<file path="src/rtl/crc5_pkg.sv">
// Shared CRC-5 (EPC Gen2, x^5+x^3+1) definitions for the transmit generator and the checker.
package crc5_pkg;

    localparam int unsigned     CRC5_W      = 5;
    localparam logic [CRC5_W-1:0] CRC5_PRESET = 5'b01001;
    localparam logic [CRC5_W-1:0] CRC5_POLY   = 5'b01001;

    typedef enum logic [1:0] {
        IDLE,
        SHIFT_DATA,
        SHIFT_CRC,
        DONE
    } crc5_state_e;

    // One serial step: feedback taps land on x^3 and x^0.
    function automatic logic [CRC5_W-1:0] crc5_step(input logic [CRC5_W-1:0] r, input logic d);
        logic fb;
        fb = d ^ r[CRC5_W-1];
        return {r[CRC5_W-2:0], 1'b0} ^ ({CRC5_W{fb}} & CRC5_POLY);
    endfunction

endpackage

</file>
<file path="src/rtl/crc5_tx_gen_if.sv">
// Handshake/bus bundle between a frame source and crc5_tx_gen.
// Optional err_inject signal present only when CRC5_ERR_INJECT_EN is defined.
interface crc5_tx_gen_if #(
    parameter int PAYLOAD_W = 17
);
    logic                 load;
    logic [PAYLOAD_W-1:0] payload;
    logic                 bit_en;
`ifdef CRC5_ERR_INJECT_EN
    logic                 err_inject;
`endif
    logic                 tx_data;
    logic                 tx_valid;
    logic                 busy;
    logic                 done;
    logic [4:0]           crc5_out;

    modport master (
        output load, payload, bit_en,
`ifdef CRC5_ERR_INJECT_EN
        output err_inject,
`endif
        input  tx_data, tx_valid, busy, done, crc5_out
    );

    modport slave (
        input  load, payload, bit_en,
`ifdef CRC5_ERR_INJECT_EN
        input  err_inject,
`endif
        output tx_data, tx_valid, busy, done, crc5_out
    );

endinterface

</file>
<file path="src/rtl/crc5_lfsr.sv">
// CRC-5 register with preset, serial data step and zero-fill shift-out; reusable by the checker.
module crc5_lfsr
    import crc5_pkg::*;
(
    input  logic              i_clk,
    input  logic              i_rst_n,
    input  logic              i_preset,
    input  logic              i_step,
    input  logic              i_shift_out,
    input  logic              i_d,
    output logic [CRC5_W-1:0] o_crc
);

    logic [CRC5_W-1:0] r_crc;

    always_ff @(posedge i_clk or negedge i_rst_n) begin
        if (!i_rst_n) begin
            r_crc <= CRC5_PRESET;
        end else if (i_preset) begin
            r_crc <= CRC5_PRESET;
        end else if (i_step) begin
            r_crc <= crc5_step(r_crc, i_d);
        end else if (i_shift_out) begin
            r_crc <= {r_crc[CRC5_W-2:0], 1'b0};
        end
    end

    assign o_crc = r_crc;

endmodule

</file>
<file path="src/rtl/crc5_tx_gen.sv">
// Serial EPC Gen2 frame transmitter: payload MSB first, then its CRC-5 MSB first.
// Define CRC5_ERR_INJECT_EN to add err_inject (inverts the last CRC bit on the wire).
module crc5_tx_gen
    import crc5_pkg::*;
#(
    parameter int PAYLOAD_W = 17
) (
    input  logic           clk_crc5,
    input  logic           rst_for_new_package,
    crc5_tx_gen_if.slave   bus
);

    localparam int unsigned CNT_W = 6;

    crc5_state_e          r_state;
    logic [PAYLOAD_W-1:0] r_shift;
    logic [CNT_W-1:0]     r_cnt;
    logic                 r_tx_data;
    logic                 r_tx_valid;
    logic                 r_busy;
    logic                 r_done;
    logic [CRC5_W-1:0]    r_crc_hold;
    logic [CRC5_W-1:0]    r_crc5_out;

    logic [PAYLOAD_W-1:0] w_shift_nxt;
    logic [CRC5_W-1:0]    w_crc;
    logic [CRC5_W-1:0]    w_crc_stepped;
    logic                 w_preset;
    logic                 w_step;
    logic                 w_shift_out;
    logic                 w_d;
    logic                 w_err;

    assign w_d           = r_shift[PAYLOAD_W-1];
    assign w_preset      = (r_state == IDLE) && bus.load;
    assign w_step        = (r_state == SHIFT_DATA) && bus.bit_en;
    assign w_shift_out   = (r_state == SHIFT_CRC) && bus.bit_en;
    assign w_shift_nxt   = r_shift << 1;
    assign w_crc_stepped = crc5_step(w_crc, w_d);

    crc5_lfsr u_lfsr (
        .i_clk       (clk_crc5),
        .i_rst_n     (rst_for_new_package),
        .i_preset    (w_preset),
        .i_step      (w_step),
        .i_shift_out (w_shift_out),
        .i_d         (w_d),
        .o_crc       (w_crc)
    );

`ifdef CRC5_ERR_INJECT_EN
    logic r_err;

    always_ff @(posedge clk_crc5 or negedge rst_for_new_package) begin
        if (!rst_for_new_package) begin
            r_err <= 1'b0;
        end else if (w_preset) begin
            r_err <= bus.err_inject;
        end
    end

    assign w_err = r_err;
`else
    assign w_err = 1'b0;
`endif

    // tx_data is registered, so each branch loads the bit that will be on the wire next cycle.
    always_ff @(posedge clk_crc5 or negedge rst_for_new_package) begin
        if (!rst_for_new_package) begin
            r_state    <= IDLE;
            r_shift    <= '0;
            r_cnt      <= '0;
            r_tx_data  <= 1'b0;
            r_tx_valid <= 1'b0;
            r_busy     <= 1'b0;
            r_done     <= 1'b0;
            r_crc_hold <= '0;
            r_crc5_out <= '0;
        end else begin
            case (r_state)
                IDLE: begin
                    if (bus.load) begin
                        r_state    <= SHIFT_DATA;
                        r_shift    <= bus.payload;
                        r_cnt      <= CNT_W'(PAYLOAD_W - 1);
                        r_tx_data  <= bus.payload[PAYLOAD_W-1];
                        r_tx_valid <= 1'b1;
                        r_busy     <= 1'b1;
                    end
                end
                SHIFT_DATA: begin
                    if (bus.bit_en) begin
                        r_shift <= w_shift_nxt;
                        if (r_cnt == '0) begin
                            r_state    <= SHIFT_CRC;
                            r_cnt      <= CNT_W'(CRC5_W - 1);
                            r_crc_hold <= w_crc_stepped;
                            r_tx_data  <= w_crc_stepped[CRC5_W-1];
                        end else begin
                            r_cnt     <= r_cnt - 1'b1;
                            r_tx_data <= w_shift_nxt[PAYLOAD_W-1];
                        end
                    end
                end
                SHIFT_CRC: begin
                    if (bus.bit_en) begin
                        if (r_cnt == '0) begin
                            r_state    <= DONE;
                            r_tx_data  <= 1'b0;
                            r_tx_valid <= 1'b0;
                            r_done     <= 1'b1;
                            r_crc5_out <= r_crc_hold;
                        end else begin
                            r_cnt     <= r_cnt - 1'b1;
                            r_tx_data <= w_crc[CRC5_W-2] ^ (w_err && (r_cnt == CNT_W'(1)));
                        end
                    end
                end
                DONE: begin
                    r_state <= IDLE;
                    r_done  <= 1'b0;
                    r_busy  <= 1'b0;
                end
                default: begin
                    r_state <= IDLE;
                end
            endcase
        end
    end

    assign bus.tx_data  = r_tx_data;
    assign bus.tx_valid = r_tx_valid;
    assign bus.busy     = r_busy;
    assign bus.done     = r_done;
    assign bus.crc5_out = r_crc5_out;

endmodule

</file>
<file path="src/flat_wrapper.sv">
// flat-port wrapper written by rule: the top's interface ports become plain ports
module crc5_tx_gen_flat import crc5_pkg::*;
#(
    parameter int PAYLOAD_W = 17
)
  (clk_crc5, rst_for_new_package, bus_load, bus_payload, bus_bit_en, bus_tx_data, bus_tx_valid, bus_busy, bus_done, bus_crc5_out);
  crc5_tx_gen_if #(.PAYLOAD_W(PAYLOAD_W)) bus_i ();
  input  logic clk_crc5;
  input  logic rst_for_new_package;
  input wire logic [$bits(bus_i.load)-1:0] bus_load;
  input wire logic [$bits(bus_i.payload)-1:0] bus_payload;
  input wire logic [$bits(bus_i.bit_en)-1:0] bus_bit_en;
  output wire logic [$bits(bus_i.tx_data)-1:0] bus_tx_data;
  output wire logic [$bits(bus_i.tx_valid)-1:0] bus_tx_valid;
  output wire logic [$bits(bus_i.busy)-1:0] bus_busy;
  output wire logic [$bits(bus_i.done)-1:0] bus_done;
  output wire logic [$bits(bus_i.crc5_out)-1:0] bus_crc5_out;
  assign bus_i.load = bus_load;
  assign bus_i.payload = bus_payload;
  assign bus_i.bit_en = bus_bit_en;
  assign bus_tx_data = bus_i.tx_data;
  assign bus_tx_valid = bus_i.tx_valid;
  assign bus_busy = bus_i.busy;
  assign bus_done = bus_i.done;
  assign bus_crc5_out = bus_i.crc5_out;
  crc5_tx_gen #(.PAYLOAD_W(PAYLOAD_W)) u_core (.clk_crc5(clk_crc5), .rst_for_new_package(rst_for_new_package), .bus(bus_i));
endmodule
</file>
<file path="config.mk">
export PLATFORM = ihp-sg13g2
export DESIGN_NAME = crc5_tx_gen_flat
export DESIGN_NICKNAME = d
export VERILOG_FILES = /design/src/rtl/crc5_pkg.sv /design/src/rtl/crc5_tx_gen_if.sv /design/src/rtl/crc5_lfsr.sv /design/src/rtl/crc5_tx_gen.sv /design/src/flat_wrapper.sv
export SDC_FILE = /design/constraint.sdc
export NUM_CORES = 1
export LEC_CHECK = 0
export BUFFER_PORTS_ARGS = -buffer_cell sg13g2_buf_2
export CAP_MARGIN = 10
export CELL_PAD_IN_SITES_DETAIL_PLACEMENT = 0
export CELL_PAD_IN_SITES_GLOBAL_PLACEMENT = 2
export CORE_ASPECT_RATIO = 0.7
export CORE_MARGIN = 17
export CORE_UTILIZATION = 40
export CTS_BUF_LIST = sg13g2_buf_4 sg13g2_buf_8
export DETAILED_ROUTE_END_ITERATION = 7
export PLACE_DENSITY = 0.88
export RECOVER_POWER = 50
export SYNTH_ARGS = -nofsm -noshare
export SYNTH_HDL_FRONTEND = slang
export SYNTH_SLANG_ARGS = --single-unit
</file>
<file path="constraint.sdc">
create_clock -name clk_crc5 -period 2 [get_ports clk_crc5]
set_input_delay 0.2 -clock clk_crc5 [delete_from_list [all_inputs] [get_ports clk_crc5]]
set_output_delay 0.2 -clock clk_crc5 [all_outputs]
set_load 0.05 [all_outputs]
</file>
==> results of run 1 <==
==> area by class of cell <==
class | instances | area [um^2]
multi-input combinational | 124 | 1542
clock inverter | 4 | 21.77
clock buffer | 9 | 130.6
sequential | 44 | 2156
timing repair buffer | 46 | 377.4
inverter | 8 | 43.55
fill | 557 | 5064
==> cell families (layout without fill, tap and decap cells) <==
group / Yosys count / after routing / synth area share
simple gates: 50 / 50 / 0.1223
flops: 44 / 44 / 0.5523
mux: 37 / 37 / 0.1720
compound gates: 33 / 33 / 0.08594
buf+inv: 18 / 67 / 0.05254
xor+xnor: 4 / 4 / 0.01488
==> registers in the layout, indices dropped and copies added, names as in the netlist, 2 cells and up <==
name / flops
u_core.u_lfsr.o_crc: 5
u_core.r_crc_hold: 5
u_core.r_state: 2
u_core.r_cnt: 6
u_core.bus.crc5_out: 5
u_core.r_shift: 17
==> through the flow <==
stage                     setup slack (ns)  area, um^2  instances  utilization
after floorplan                     0.9902        3903        186            -
after global placement              0.6778        4130        222       0.4424
after detailed placement            0.6767        4130        222       0.4424
after CTS                           0.6552        4282        235       0.4587
after global routing                0.5690        4271        235       0.4575
final                               0.6526        4271        235       0.4575
==> critical path: cells and delay by family, from the launching register on <==
kind	cells	cell delay (ns)
multiplexers	1	0.21
AND/OR/NAND/NOR	1	0.10
flip-flops	1	0.25
buffers and inverters	2	0.44
AO/OA/AOI/OAI	1	0.22
==> layout by cell type, fill, tap and decap left out, drive strengths merged <==
cell type and instances:
nor3 2, a21oi 2, nand3 9, mux2 37, nand3b 4, nor2b 3
dfrbpq 44, o21ai 18, and3 1, buf 55, xnor2 1, xor2 3
inv 12, a221oi 1, a22oi 7, and2 6, nand2b 5, a21o 5
nor2 5, or4 1, nand4 1, nand2 13
==> path summary, 6_finish.rpt <==
path	to	slack, ns	cells after the start
worst min register to register	u_core.r_crc_hold[1]	0.29	2
min in group asynchronous	u_core.r_cnt[2]	0.22	1
worst max-delay path	u_core.r_shift[8]	0.65	5
worst max register to register	u_core.r_shift[8]	0.65	5
worst min-delay path	u_core.r_shift[0]	0.15	3
max in group asynchronous	u_core.r_crc_hold[4]	1.13	4
==> metal layers <==
| layer | vias to the layer above | GRT usage | part of all wire |
|---|---|---|---|
| Metal3 | 11 | 0.09294 | 0.54 |
| Metal5 | - | 0 | 0 |
| Metal2 | 621 | 0.09630 | 0.45 |
| Metal4 | 0 | 0 | 0.0071 |
| Metal1 | 786 | - | - |
==> Yosys cell counts <==
cell | instances | share of area
nand3_1 | 9 | 0.021
buf_8 | 2 | 0.012
a21o_1 | 5 | 0.016
nor2_1 | 5 | 0.0093
buf_4 | 1 | 0.0037
inv_1 | 8 | 0.011
xnor2_1 | 1 | 0.0037
and3_1 | 1 | 0.0033
dfrbpq_1 | 44 | 0.55
nor2b_2 | 2 | 0.0065
nor3_2 | 2 | 0.0084
a221oi_1 | 1 | 0.0037
xor2_1 | 3 | 0.011
or4_1 | 1 | 0.0037
buf_16 | 1 | 0.012
buf_2 | 6 | 0.014
nand2b_2 | 1 | 0.0037
mux2_1 | 37 | 0.17
and2_1 | 6 | 0.014
nand2b_1 | 4 | 0.0093
nand2_2 | 1 | 0.0028
nor2b_1 | 1 | 0.0023
a22oi_1 | 7 | 0.019
nand4_1 | 1 | 0.0028
a21oi_1 | 2 | 0.0046
o21ai_1 | 18 | 0.042
nand2_1 | 12 | 0.022
nand3b_1 | 4 | 0.013
==> power by group <==
part | switching, mW | internal (mW)
Clock | 0.193 | 0.171
Sequential | 0.143 | 1.69
Combinational | 0.486 | 0.542
Total | 0.821 | 2.40
==> flow_summary_export.csv, run 1 <==
group,metric,value,unit
run_status,status,"finished, final reports clean",
setup_path,startpoint,"u_core.r_state[1]",
synthesis,synth_nets,207,
clock_tree,ctsHoldBuffers,0,
setup_path,crit_top_cell,"buf_1",
detailed_routing,num_vias,1418,
flow_run,maxCapViolations,0,
global_routing,grt_pass1_wl,9244,um
die,boundaryPins,30,
timing,rsz0062_at_grt,"false",
timing,setup_viol,0,
die,nWellTaps,0,
power_and_ir_drop,total_leakage_power,336.2,nW
die,die_w,152.1,um
synthesis,synth-seq-cells,44,
synthesis,yosysWarnings,1,
die,initial_utilization,0.4181,
setup_path,r2r-start,"u_core.r_state[1]",
placement,gp_congestion,0.4885,
setup_path,start_kind,"register",
power_and_ir_drop,vdd_drop_max,0.006854,V
clock_tree,clkSinkCount,44,
setup_path,crit_chain,"buf_1, nor2_1, a22oi_1, buf_1, mux2_1",
setup_path,required,2.12,ns
clock_tree,clk_pin_slew,0.04,ns
detailed_routing,metal4_length,42,um
setup_path,cp_slowest_cell,"buf_1",
timing,max_slew_margin,0.8858,
die,rows,21,
placement,hpwlAfterDp,4579,um
setup_path,cp_max_fo,8,
power_and_ir_drop,power,3.221,mW
timing,tightest_slew,0.2864,ns
detailed_routing,firstDrtPassIters,4,
setup_path,timing_worst_setup_path_type,"register to register",
power_and_ir_drop,power_density,754.2,nW/um^2
timing,fin_skew,0.004391,ns
timing,fmax,742.2,MHz
global_routing,overflow,0,
global_routing,grt_antenna_before_repair,0,
timing,period_needed,1.347,ns
detailed_routing,ant_nets,0,
global_routing,track_usage,0.04737,
synthesis,avgSynthCellArea,20.98,um^2
detailed_routing,routed-wl-metal3,3194,um
layout,antennaDiodeCount,0,
hold_path,hold_path_class,"input pin to register",
detailed_routing,wirelength,5924,um
setup_path,slowest_delay,0.26,ns
setup_path,crit_arrival,1.46,ns
die,die_h,116.6,um
synthesis,seq_area_frac_synth,0.5523,
clock_tree,postCtsSetupBuffers,0,
placement,io_buffer_count,29,
die,die-area,17740,um^2
clock_tree,cts_tree,"done",
detailed_routing,first_iter_violations,47,
synthesis,netlist_area,3903,um^2
die,core_area,9335,um^2
clock_tree,clockBufferDepth,2,
clock_tree,cts_resized,0,
timing,slew_viol_final,0,
clock_tree,cts_root_buf,"buf_4",
setup_path,cp-end-kind,"register",
clock_tree,worst_skew_pair.late_latency,0.23,ns
global_routing,grt_pass1_vias,1517,
synthesis,ys_types,28,
detailed_routing,routedWlPerCell,25.21,um
clock_tree,cts_buffers,9,
synthesis,syn_inst,186,
timing,hold_violations,0,
detailed_routing,wl_metal2,2687,um
layout,layout.nets,254,
layout,drive_gt1_frac,0.1660,
layout,area_growth,9.438,%
clock_tree,htree_num_levels,3,
timing,setup_tns,0,ns
timing,drv_fanout,0,
hold_path,hold_path.startpoint,"bus_payload[0]",
timing,period_share,0.6737,
global_routing,grt_max_degree,9,
detailed_routing,route.detailed.drc,0,
timing,hold_slack,0.1477,ns
detailed_routing,vias_per_cell,6.034,
No activity file was read; power rests on OpenSTA's default activity.
==> inputs of run 2 (changes only) <==
==> constraint.sdc (replaced) <==
create_clock -name clk_crc5 -period 1.3 [get_ports clk_crc5]
set_input_delay 0.13 -clock clk_crc5 [delete_from_list [all_inputs] [get_ports clk_crc5]]
set_output_delay 0.13 -clock clk_crc5 [all_outputs]
set_load 0.05 [all_outputs]
==> run 2 against run 1 <==
Compared with the run above: final cell count grew 3.8%; clock power grew 54%; sequential share of layout area shrank 0.82 points; utilization grew 0.76 points; maximum frequency grew 16%; routed wire length grew 4.0%; critical path depth is the same; critical path type unchanged; highest routed layer unchanged.
==> flow_summary_export.csv, run 2 (synthesized netlist as in run 1, its figures left out) <==
group,metric,value,unit
clock_tree,cts_tree,"done",
detailed_routing,wirelength,6163,um
setup_path,critPathTopFamily,"simple AND/OR/NAND/NOR gates",
timing,max_slew_margin,0.9024,
timing,rsz0062_at_grt,"false",
setup_path,required,1.40,ns
run_status,status,"finished, final reports clean",
detailed_routing,routed-wl-metal3,3208,um
clock_tree,worst_skew_pair.late_latency,0.24,ns
layout,final_common_cell,"dfrbpq_1",
placement,hpwlAfterDp,4743,um
layout,largestRegisters,"u_core.r_shift: 17 flops, u_core.r_cnt: 6 flops",
setup_path,reg2reg_slack,0.14,ns
clock_tree,ctsHoldBuffers,0,
timing,period_needed,1.163,ns
timing,drv_fanout,0,
clock_tree,cts_root_buf,"buf_4",
setup_path,timing_worst_setup_path_type,"register to register",
detailed_routing,metal4_length,42,um
die,initial_utilization,0.4181,
setup_path,cp-end-kind,"register",
setup_path,cp_max_fo,8,
layout,area_growth,11.25,%
timing,slew_viol_final,0,
detailed_routing,ant_nets,0,
timing,setup_tns,0,ns
detailed_routing,routedWlPerCell,25.26,um
setup_path,crit_buf_inv,2,
layout,top_register,"u_core.r_shift",
clock_tree,cts_resized,0,
clock_tree,clkSinkCount,44,
global_routing,grt_pass1_wl,9907,um
clock_tree,clk_pin_slew,0.05,ns
layout,largest_reg_flops,17,
timing,tightest_slew,0.2446,ns
power_and_ir_drop,power,5.023,mW
power_and_ir_drop,total_leakage_power,329.5,nW
die,rows,21,
clock_tree,clockBufferDepth,2,
layout,layout.nets,263,
die,core_area,9335,um^2
clock_tree,cts_buffers,9,
timing,period_share,0.8945,
placement,gp_congestion,0.4873,
layout,num-fill-cells,567,
detailed_routing,vias_per_cell,6.025,
hold_path,hold_path_class,"input pin to register",
clock_tree,postCtsSetupBuffers,0,
setup_path,slowest_delay,0.21,ns
detailed_routing,route.detailed.drc,0,
global_routing,track_usage,0.05055,
setup_path,crit_arrival,1.26,ns
clock_tree,htree_num_levels,3,
power_and_ir_drop,vdd_drop_max,0.02145,V
detailed_routing,wl_metal2,2912,um
layout,drive_gt1_frac,0.1721,
timing,hold_slack,0.07590,ns
detailed_routing,firstDrtPassIters,4,
timing,fmax,859.9,MHz
detailed_routing,num_vias,1470,
die,die_h,116.6,um
global_routing,grt_pass1_vias,1623,
setup_path,start_kind,"register",
die,die_w,152.1,um
layout,antennaDiodeCount,0,
flow_run,maxCapViolations,0,
die,die-area,17740,um^2
global_routing,grt_antenna_before_repair,0,
placement,io_buffer_count,29,
setup_path,cp_slowest_cell,"dfrbpq_1",
timing,fin_skew,0.005670,ns
detailed_routing,first_iter_violations,61,
die,boundaryPins,30,
power_and_ir_drop,power_density,1157,nW/um^2
die,nWellTaps,0,
global_routing,grt_max_degree,9,
global_routing,overflow,0,
setup_path,crit_chain,"nor3_2, buf_2, nand4_1, buf_1, o21ai_1",
timing,hold_violations,0,
layout,final_cell_mix,"44 x dfrbpq_1, 37 x mux2_1, 28 x buf_1",
timing,setup_viol,0,
## run 2: changes by cell type in the layout (fill, tap and decap cells not counted)
cell and change:
buf_2 +3, buf_1 +6
## run 2: stage by stage
step	setup WS, ns	cell area (um^2)	std cells	utilization
6_report	0.1371	4342	244	0.4651
5_1_grt	0.02138	4342	244	0.4651
4_1_cts	0.1301	4360	244	0.4671
3_5_place_dp	0.1496	4208	231	0.4507
3_3_place_gp	0.1673	4208	231	0.4507
2_1_floorplan	0.2902	3903	186	-
## run 2: power by group
part | total, mW | switching [mW] | internal [mW]
combinational | 1.65 | 0.775 | 0.876
sequential | 2.81 | 0.215 | 2.60
clock | 0.562 | 0.299 | 0.263
total | 5.02 | 1.29 | 3.73
## run 2: area by class of cell
| type | instances | area, um^2 | share of cell area |
|---|---|---|---|
| repair buffers | 55 | 448.2 | 0.1032 |
| inverters | 8 | 43.55 | 0.01003 |
| clock inverters | 4 | 21.77 | 0.005015 |
| multi-input cells | 124 | 1542 | 0.3552 |
| flip-flops and latches | 44 | 2156 | 0.4964 |
| clock buffers | 9 | 130.6 | 0.03009 |
## run 2: per-layer routing
layer / share of wire / global-route usage
Metal2: 0.47 / 0.1117
Metal3: 0.52 / 0.09255
Metal4: 0.0068 / 0
Metal5: 0 / 0
## run 2: path summary, 6_finish.rpt
kind	from	endpoint	cells after the start
worst min register to register	u_core.r_crc_hold[4]	u_core.r_crc_hold[4]	2
worst max-delay path	u_core.r_cnt[0]	u_core.r_crc_hold[1]	5
worst max register to register	u_core.r_cnt[0]	u_core.r_crc_hold[1]	5
worst min-delay path	bus_payload[0]	u_core.r_shift[0]	3
max in group asynchronous	rst_for_new_package	u_core.r_cnt[3]	3
min in group asynchronous	rst_for_new_package	u_core.bus.crc5_out[0]	1
## run 2: worst reg2reg max path, delay by kind of cell, from the launching register on
family          cells  stage delay (ns)
buf+inv             2             0.33
simple gates        2             0.36
flops               1             0.21
compound gates      1             0.11
==> inputs of run 3 (changes only) <==
==> constraint.sdc (replaced) <==
create_clock -name clk_crc5 -period 1.3 [get_ports clk_crc5]
set_input_delay 0.065 -clock clk_crc5 [delete_from_list [all_inputs] [get_ports clk_crc5]]
set_output_delay 0.065 -clock clk_crc5 [all_outputs]
set_load 0.05 [all_outputs]
==> run 3 against run 2 <==
Compared with the run above: via count shrank 2.1%; combinational power is essentially flat; first-iteration DRC count grew 1.6%; sequential cell count is the same; cell area is the same; power shrank 0.62%; utilization is the same; critical endpoint is now u_core.r_shift[14]; highest routed layer unchanged.
==> flow_summary_export.csv, run 3 (synthesized netlist as in run 1, its figures left out) <==
group,metric,value,unit
setup_path,required,1.42,ns
setup_path,startpoint,"u_core.r_state[1]",
power_and_ir_drop,p_switching,1.258,mW
clock_tree,worst_skew_pair.late_latency,0.24,ns
detailed_routing,ant_nets,0,
power_and_ir_drop,power,4.992,mW
setup_path,r2r-start,"u_core.r_state[1]",
layout,finish.utilization,0.4651,
power_and_ir_drop,pwr-share-seq,0.563,
global_routing,grt_max_degree,9,
setup_path,crit_buf_inv,2,
timing,drv_fanout,0,
power_and_ir_drop,power_density,1150,nW/um^2
setup_path,slowest_delay,0.23,ns
detailed_routing,vias_per_cell,5.898,
setup_path,crit_arrival,1.26,ns
layout,num-fill-cells,562,
clock_tree,cts_root_buf,"buf_4",
timing,max_slew_margin,0.9060,
detailed_routing,num_vias,1439,
layout,seq_area,2156,um^2
timing,slew_viol_final,0,
setup_path,worstSetupEndpoint,"u_core.r_shift[14]",
timing,hold_violations,0,
die,die_h,116.6,um
layout,final_cell_mix,"44 x dfrbpq_1, 37 x mux2_1, 28 x buf_1",
clock_tree,clk_pin_slew,0.04,ns
clock_tree,clockBufferDepth,2,
clock_tree,postCtsSetupBuffers,0,
die,boundaryPins,30,
detailed_routing,first_iter_violations,62,
die,die_w,152.1,um
detailed_routing,firstDrtPassIters,4,
layout,antennaDiodeCount,0,
layout,multi_input_area,1542,um^2
placement,gp_congestion,0.4857,
die,die-area,17740,um^2
global_routing,overflow,0,
global_routing,grt_antenna_before_repair,0,
timing,fmax,879.6,MHz
setup_path,crit_chain,"buf_1, nand2b_1, buf_1, mux2_1, mux2_1",
detailed_routing,wirelength,6020,um
run_status,status,"finished, final reports clean",
setup_path,rr_worst_depth,5,
die,rows,21,
setup_path,reg2reg_slack,0.16,ns
layout,largestRegisters,"u_core.r_shift: 17 flops, u_core.r_cnt: 6 flops",
die,initial_utilization,0.4181,
layout,drive_gt1_frac,0.1721,
detailed_routing,route.detailed.drc,0,
setup_path,cp_slowest_cell,"dfrbpq_1",
power_and_ir_drop,p_int,3.733,mW
timing,setup_viol,0,
clock_tree,cts_tree,"done",
timing,period_needed,1.137,ns
timing,period_share,0.8745,
power_and_ir_drop,switching_share,0.2520,
timing,tightest_slew,0.2357,ns
hold_path,hold_path_class,"input pin to register",
power_and_ir_drop,power_frac_comb,0.326,
setup_path,start_kind,"register",
setup_path,critPathTopFamily,"buffers and inverters",
die,nWellTaps,0,
clock_tree,ctsHoldBuffers,0,
clock_tree,cts_resized,0,
layout,final_cells,244,
placement,io_buffer_count,29,
setup_path,r2r_end,"u_core.r_shift[14]",
clock_tree,cts_buffers,9,
layout,final_common_cell,"dfrbpq_1",
setup_path,cp-end-kind,"register",
timing,fin_skew,0.005378,ns
layout,top_register,"u_core.r_shift",
flow_run,maxCapViolations,0,
power_and_ir_drop,vdd_drop_max,0.01186,V
global_routing,grt_pass1_wl,9453,um
setup_path,timing_worst_setup_path_type,"register to register",
global_routing,grt_pass1_vias,1601,
layout,largest_reg_flops,17,
global_routing,track_usage,0.04899,
detailed_routing,routedWlPerCell,24.67,um
placement,place_inst,231,
power_and_ir_drop,total_leakage_power,330.7,nW
timing,setup_tns,0,ns
setup_path,cp_max_fo,7,
placement,dpl_worst_slack,0.1613,ns
layout,layout.nets,263,
setup_path,cp.depth,5,
power_and_ir_drop,power.share.clock,0.112,
timing,rsz0062_at_grt,"false",
timing,timing.final.ws_setup,0.1631,ns
die,core_area,9335,um^2
placement,hpwlAfterDp,4638,um
clock_tree,clkSinkCount,44,
clock_tree,htree_num_levels,3,
layout,area_growth,11.25,%
-- run 3: cell counts in the layout (fill, tap and decap cells not counted) --
No cell type changed its count.
-- run 3: worst min path at each step --
stage / from / to / slack [ns] / cells after the start
finish: bus_payload[0] / u_core.r_shift[0] / 0.02 / 3
global route: bus_payload[0] / u_core.r_shift[0] / 0.003 / 3
CTS: bus_payload[0] / u_core.r_shift[0] / 0.008 / 3
detailed placement: bus_payload[0] / u_core.r_shift[0] / 0.27 / 3
global placement: bus_payload[0] / u_core.r_shift[0] / 0.25 / 3
floorplan: rst_for_new_package / u_core.bus.busy / 0.16 / 0
-- run 3: power groups by stage --
stage	Combinational (mW)	Clock, mW	Sequential [mW]
2_1_floorplan	1.31	0	2.85
4_1_cts	1.64	0.577	2.82
6_report	1.63	0.558	2.81
5_1_grt	1.79	0.634	2.87
3_5_place_dp	1.64	0	2.84
3_3_place_gp	1.63	0	2.84
-- run 3: per-stage QoR --
stage | instance area, um^2 | hold slack (ns)
global placement | 4202 | 0.2526
global route | 4342 | 0.002539
finish | 4342 | 0.01906
CTS | 4355 | 0.008119
floorplan | 3903 | 0.1620
detailed placement | 4202 | 0.2666
-- run 3: worst min-delay path, delay by kind of cell --
kind | cells | cell delay, ns
AOI/OAI and AO/OA | 1 | 0.06
buffers and inverters | 2 | 0.10
-- run 3: per-layer routing --
metal   up-vias  wire, um  share of wire  track usage
Metal5        -         0              0            0
Metal4        0        26         0.0043            0
Metal3       10      3158           0.52      0.09391
Metal2      626      2834           0.47       0.1026
Metal1      803         -              -            -
-- run 3: layout make-up --
cell class	count	area share
Sequential cell	44	0.4964
Inverter	8	0.01003
Multi-Input combinational cell	124	0.3552
Timing Repair Buffer	55	0.1032
Clock buffer	9	0.03009
Clock inverter	4	0.005015
